`src/rtl/uart_defs.sv`:
```
// uart_defs: definitions shared by the UART transmitter and the UART receivers.
//   - FSM state encodings (IDLE, START, DATA, PARITY, STOP)
//   - UART_DATA_BITS: payload bits per frame
//   - UART_CLKS_PER_BIT: default bit period (100 MHz / 115200), shared so that
//     both ends of the link agree on the baud rate.
package uart_defs;

  localparam int UART_DATA_BITS    = 8;
  localparam int UART_CLKS_PER_BIT = 868;

  localparam logic [2:0] ST_IDLE   = 3'd0;
  localparam logic [2:0] ST_START  = 3'd1;
  localparam logic [2:0] ST_DATA   = 3'd2;
  localparam logic [2:0] ST_PARITY = 3'd3;
  localparam logic [2:0] ST_STOP   = 3'd4;

endpackage

```
`src/rtl/uart_baud_tick.sv`:
```
// uart_baud_tick: bit-period timer.
//   A free-running counter 0..CLKS_PER_BIT-1 that emits a one-cycle tick while
//   it holds CLKS_PER_BIT-1, then wraps. Holding restart_i keeps it at zero so
//   the first period after restart is exactly CLKS_PER_BIT cycles long.
// Ports:
//   clk        in  system clock
//   rst        in  synchronous active-high reset
//   restart_i  in  clear the counter (next value 0)
//   tick_o     out high on the last cycle of each bit period
module uart_baud_tick #(
  parameter int CLKS_PER_BIT = 868
) (
  input  logic clk,
  input  logic rst,
  input  logic restart_i,
  output logic tick_o
);

  localparam int            CNT_W = $clog2(CLKS_PER_BIT);
  localparam logic [CNT_W-1:0] CNT_LAST = CNT_W'(CLKS_PER_BIT - 1);

  logic [CNT_W-1:0] baud_cnt_q, baud_cnt_d;

  assign tick_o = (baud_cnt_q == CNT_LAST);

  always_comb begin
    baud_cnt_d = baud_cnt_q + 1'b1;
    if (restart_i || tick_o) begin
      baud_cnt_d = '0;
    end
  end

  always_ff @(posedge clk) begin
    if (rst) begin
      baud_cnt_q <= '0;
    end else begin
      baud_cnt_q <= baud_cnt_d;
    end
  end

endmodule

```
`src/rtl/uart_transmitter.sv`:
```
// uart_transmitter: 8N1 UART serializer (8E1 when UART_TX_PARITY_EN is defined).
//   Accepts one byte per valid/ready handshake and shifts it out LSB first,
//   each bit held exactly CLKS_PER_BIT cycles. The serial line is registered.
// Handshake: a byte transfers on a rising edge where tx_valid & tx_ready.
//   tx_ready depends only on the FSM state and rst, never on tx_valid; while a
//   frame is in flight tx_ready is low and the producer must hold its byte.
// Configuration macro: UART_TX_PARITY_EN adds an even-parity bit after DATA.
// Ports:
//   clk        in   system clock
//   rst        in   synchronous active-high reset (abandons any frame)
//   tx_data    in   byte to send, sampled only on handshake
//   tx_valid   in   producer has a byte on tx_data
//   tx_ready   out  transmitter can accept a byte
//   tx_busy    out  frame in progress (state != IDLE)
//   uart_out   out  serial line, idle high
//   dbg_state  out  current FSM state, for observation only
module uart_transmitter
  import uart_defs::*;
#(
  parameter int CLKS_PER_BIT = UART_CLKS_PER_BIT
) (
  input  logic       clk,
  input  logic       rst,
  input  logic [7:0] tx_data,
  input  logic       tx_valid,
  output logic       tx_ready,
  output logic       tx_busy,
  output logic       uart_out,
  output logic [2:0] dbg_state
);

  localparam logic [2:0] BIT_LAST = 3'(UART_DATA_BITS - 1);

  logic [2:0] state_q, state_d;
  logic [7:0] shift_q, shift_d;
  logic [2:0] bit_idx_q, bit_idx_d;
  logic       uart_out_q, uart_out_d;
  logic       tick;
  logic       handshake;
`ifdef UART_TX_PARITY_EN
  logic       parity_q, parity_d;
`endif

  // The timer is held at zero while idle, so the START bit is timed from the
  // handshake edge.
  uart_baud_tick #(
    .CLKS_PER_BIT(CLKS_PER_BIT)
  ) u_baud (
    .clk      (clk),
    .rst      (rst),
    .restart_i(state_q == ST_IDLE),
    .tick_o   (tick)
  );

  assign tx_ready  = (state_q == ST_IDLE) && !rst;
  assign tx_busy   = (state_q != ST_IDLE);
  assign uart_out  = uart_out_q;
  assign dbg_state = state_q;
  assign handshake = tx_valid && tx_ready;

  // uart_out_d is the line value for the state being entered, so the
  // registered output lines up with the state register.
  always_comb begin
    state_d    = state_q;
    shift_d    = shift_q;
    bit_idx_d  = bit_idx_q;
    uart_out_d = uart_out_q;
`ifdef UART_TX_PARITY_EN
    parity_d   = parity_q;
`endif
    case (state_q)
      ST_IDLE: begin
        uart_out_d = 1'b1;
        if (handshake) begin
          state_d    = ST_START;
          shift_d    = tx_data;
          bit_idx_d  = '0;
          uart_out_d = 1'b0;
`ifdef UART_TX_PARITY_EN
          parity_d   = ^tx_data;
`endif
        end
      end
      ST_START: begin
        if (tick) begin
          state_d    = ST_DATA;
          uart_out_d = shift_q[0];
        end
      end
      ST_DATA: begin
        if (tick) begin
          if (bit_idx_q == BIT_LAST) begin
`ifdef UART_TX_PARITY_EN
            state_d    = ST_PARITY;
            uart_out_d = parity_q;
`else
            state_d    = ST_STOP;
            uart_out_d = 1'b1;
`endif
          end else begin
            shift_d    = {1'b0, shift_q[7:1]};
            bit_idx_d  = bit_idx_q + 1'b1;
            uart_out_d = shift_q[1];
          end
        end
      end
`ifdef UART_TX_PARITY_EN
      ST_PARITY: begin
        if (tick) begin
          state_d    = ST_STOP;
          uart_out_d = 1'b1;
        end
      end
`endif
      ST_STOP: begin
        if (tick) begin
          state_d    = ST_IDLE;
          uart_out_d = 1'b1;
        end
      end
      default: begin
        state_d    = ST_IDLE;
        uart_out_d = 1'b1;
      end
    endcase
  end

  always_ff @(posedge clk) begin
    if (rst) begin
      state_q    <= ST_IDLE;
      shift_q    <= '0;
      bit_idx_q  <= '0;
      uart_out_q <= 1'b1;
    end else begin
      state_q    <= state_d;
      shift_q    <= shift_d;
      bit_idx_q  <= bit_idx_d;
      uart_out_q <= uart_out_d;
    end
  end

`ifdef UART_TX_PARITY_EN
  always_ff @(posedge clk) begin
    if (rst) begin
      parity_q <= 1'b0;
    end else begin
      parity_q <= parity_d;
    end
  end
`endif

endmodule

```
`config.mk`:
```
export PLATFORM = ihp-sg13g2
export DESIGN_NAME = uart_transmitter
export DESIGN_NICKNAME = d
export VERILOG_FILES = /design/src/rtl/uart_defs.sv /design/src/rtl/uart_baud_tick.sv /design/src/rtl/uart_transmitter.sv
export SDC_FILE = /design/constraint.sdc
export NUM_CORES = 1
export LEC_CHECK = 0
export BUFFER_PORTS_ARGS = -buffer_cell sg13g2_buf_2
export CAP_MARGIN = 15
export CORE_UTILIZATION = 40
export CTS_CLUSTER_DIAMETER = 30
export CTS_CLUSTER_SIZE = 4
export DETAILED_ROUTE_END_ITERATION = 7
export PLACE_DENSITY = 0.59
export SYNTH_ARGS = -nofsm -noshare
export SYNTH_HDL_FRONTEND = slang
export SYNTH_SLANG_ARGS = --single-unit
```
`constraint.sdc`:
```
create_clock -name clk -period 2.43 [get_ports clk]
set_input_delay 0.3645 -clock clk [delete_from_list [all_inputs] [get_ports clk]]
set_output_delay 0.3645 -clock clk [all_outputs]
set_load 0.01 [all_outputs]
```
==> impl_metrics.tcl <==
set metrics [dict create \
    chipWidth_um 118 \
    postCtsSetupRepairBufs 0 \
    timing.rr.start "u_baud.baud_cnt_q[0]" \
    overflow 0 \
    ctsResizeCount 0 \
    cpMaxStageDelayCell "a221oi_1" \
    crit_arrival_ns 1.75 \
    max_slew_margin_pct 81.2 \
    yosysWarnings 1 \
    routed-via-count 1127 \
    syn2layout_area_growth_pct 10.3 \
    gp_congestion 0.439 \
    grt_pass1_wl_mm 6.79 \
    rsz0062_at_grt "no" \
    powerDensity_nw_per_um2 274 \
    holdPathStages 2 \
    crit_type "flop to flop" \
    fmax_ghz 0.598 \
    numCtsBuffers 5 \
    grt_max_degree 9 \
    finalHoldViolCount 0 \
    fin_cells 206 \
    start_util_pct 42.0 \
    yosysUniqueCellTypes 34 \
    clock-sinks 25 \
    dpl_worst_slack_ns 0.774 \
    clkLatencyLatePin_ns 0.20 \
    grt.total_usage_pct 4.42 \
    r2r-end "shift_q[5]" \
    metal4RoutedLength_um 113 \
    place_inst 198 \
    firstDrtPassIters 4 \
    crit_family "simple AND/OR/NAND/NOR gates" \
    hold_path_end "shift_q[7]" \
    die_h_um 118 \
    crit_cells 6 \
    r2r_cells 6 \
    htree_levels 2 \
    start_kind "flop" \
    layout_common_cells "25 x dfrbpq_1, 25 x tiehi, 16 x nor2_1, 16 x buf_2, 10 x nand2b_1" \
    max_stage_delay_ns 0.42 \
    num_antenna_cells 0 \
    path_buf_inv 1 \
    grt_antenna_before_repair 0 \
    layout.nets 216 \
    rows 21 \
    status "complete, no violations" \
    holdWs_ns 0.302 \
    wl_mm 4.13 \
    drtIter0Drc 41 \
    ant_nets 0 \
    wl_metal2_mm 2.31 \
    hpwl_mm 3.21 \
    wl_per_cell_um 20.0 \
    die_area_um2 13900 \
    taps 0 \
    wl_metal3_mm 1.70 \
    synth_area_leaders "dfrbpq_1 45%, mux2_1 4.6%, buf_8 4.3%" \
    drv_fanout 0 \
    yosysTopAreaCell "dfrbpq_1" \
    min_period_over_period_pct 68.8 \
    core-area_um2 6520 \
    layout_setup_ws_ns 0.757 \
    io_buffers 16 \
    p_total_uw 825 \
    drive_gt1_share_pct 20.4 \
    fin_skew_ns 0.00335 \
    io_pins 17 \
    irDropWorstVdd_v 0.00124 \
    critPathCaptureType "flop" \
    vias_per_cell 5.47 \
    clkTransAtPathRegs_ns 0.05 \
    tns_ns 0 \
    finalMaxSlewViolations 0 \
    ys_seq_area_share_pct 44.8 \
    tightest_slew_ns 0.470 \
    ctsHoldBuffers 0 \
    synth_area_um2 2740 \
    holdCritStartpoint "shift_q[7]" \
    clockRootBuffer "buf_4" \
    ys_seq_elements 25 \
    grt_pass1_vias 1113 \
    rrSetupSlack_ns 0.76 \
    worstPathCellList "nand4_1 > or4_1 > a221oi_1 > buf_1 > nand2b_1 > a21oi_2" \
    drv_cap 0 \
    worstPathMaxFanout 8 \
    drcViolationCount 0 \
    cts_tree "built" \
    synth.avg_cell_area_um2 17.3 \
    period_minus_slack_ns 1.67 \
    cts_max_path_buffers 2 \
    p_leak_uw 0.229 \
    setup_viol 0 \
    hp-class "flop to flop" \
    fill_cells 395 \
    cp.required_ns 2.51 \
    synthCells 158 \
    yosysTopAreaCellShare_pct 44.8 \
    synth_ff_type "dfrbpq_1" \
]
## cells by family after synthesis
family / share of synthesized area [%]
other: 0.265
buffers and inverters: 8.09
and+or+nand+nor: 25.5
DFF: 44.8
xor gates and xnor gates: 5.31
muxes: 4.64
AOI/OAI and AO/OA: 11.4
## tightest hold or removal path, stage by stage (launching register included)
cell	delay, ns
dfrbpq_1	0.18
nand3b_1	0.04
o21ai_1	0.04
## synth_stat cells (5+ instances only)
master,count
mux2_1,7
nand2b_1,10
nand3_1,6
a21oi_1,6
nand2_2,8
nor2_1,16
buf_8,5
o21ai_1,7
nand2_1,9
dfrbpq_1,25
xor2_1,7
nor3_1,5
a21oi_2,7
## metal layers
layer / share of wire [%] / vias up / GRT usage (%)
Metal5: 0 / - / 0
Metal4: 2.7 / 0 / 0.0343
Metal3: 41 / 16 / 6.61
Metal2: 56 / 485 / 11.7
Metal1: - / 626 / -
## power by group
| part | switching [µW] | internal (µW) |
|---|---|---|
| clock network | 94.9 | 79.9 |
| registers | 8.00 | 571 |
| logic | 38.5 | 32.9 |
| total | 141 | 684 |
## how the worst max path moves through the flow
stage                               from         end  slack (ns)
floorplan           u_baud.baud_cnt_q[1]  shift_q[5]        1.23
global placement                     rst  shift_q[6]        0.84
detailed placement                   rst  shift_q[5]        0.77
CTS                 u_baud.baud_cnt_q[0]  shift_q[5]        0.76
global route        u_baud.baud_cnt_q[0]  shift_q[4]        0.58
finish              u_baud.baud_cnt_q[0]  shift_q[5]        0.76
## flip-flops by register name, summed over array words and instances, names as in the netlist
| signal | count |
|---|---|
| bit_idx_q | 3 |
| uart_out | 1 |
| shift_q | 8 |
| dbg_state | 3 |
| u_baud.baud_cnt_q | 10 |
## layout make-up
type	instances	area (µm²)	area share [%]
Clock buffer	5	72.6	2.41
Tie cell	25	181	6.01
Inverter	5	29.0	0.962
Multi-Input combinational cell	118	1280	42.5
Clock inverter	3	16.3	0.541
Sequential cell	25	1220	40.6
Timing Repair Buffer	25	210	6.98
## per-stage QoR
step,util [%],area [µm²]
2_1_floorplan,-,2910
3_3_place_gp,44.9,2930
3_5_place_dp,44.9,2930
4_1_cts,46.3,3020
5_1_grt,46.3,3020
6_report,46.3,3020
(Power assumes the default switching activity.)
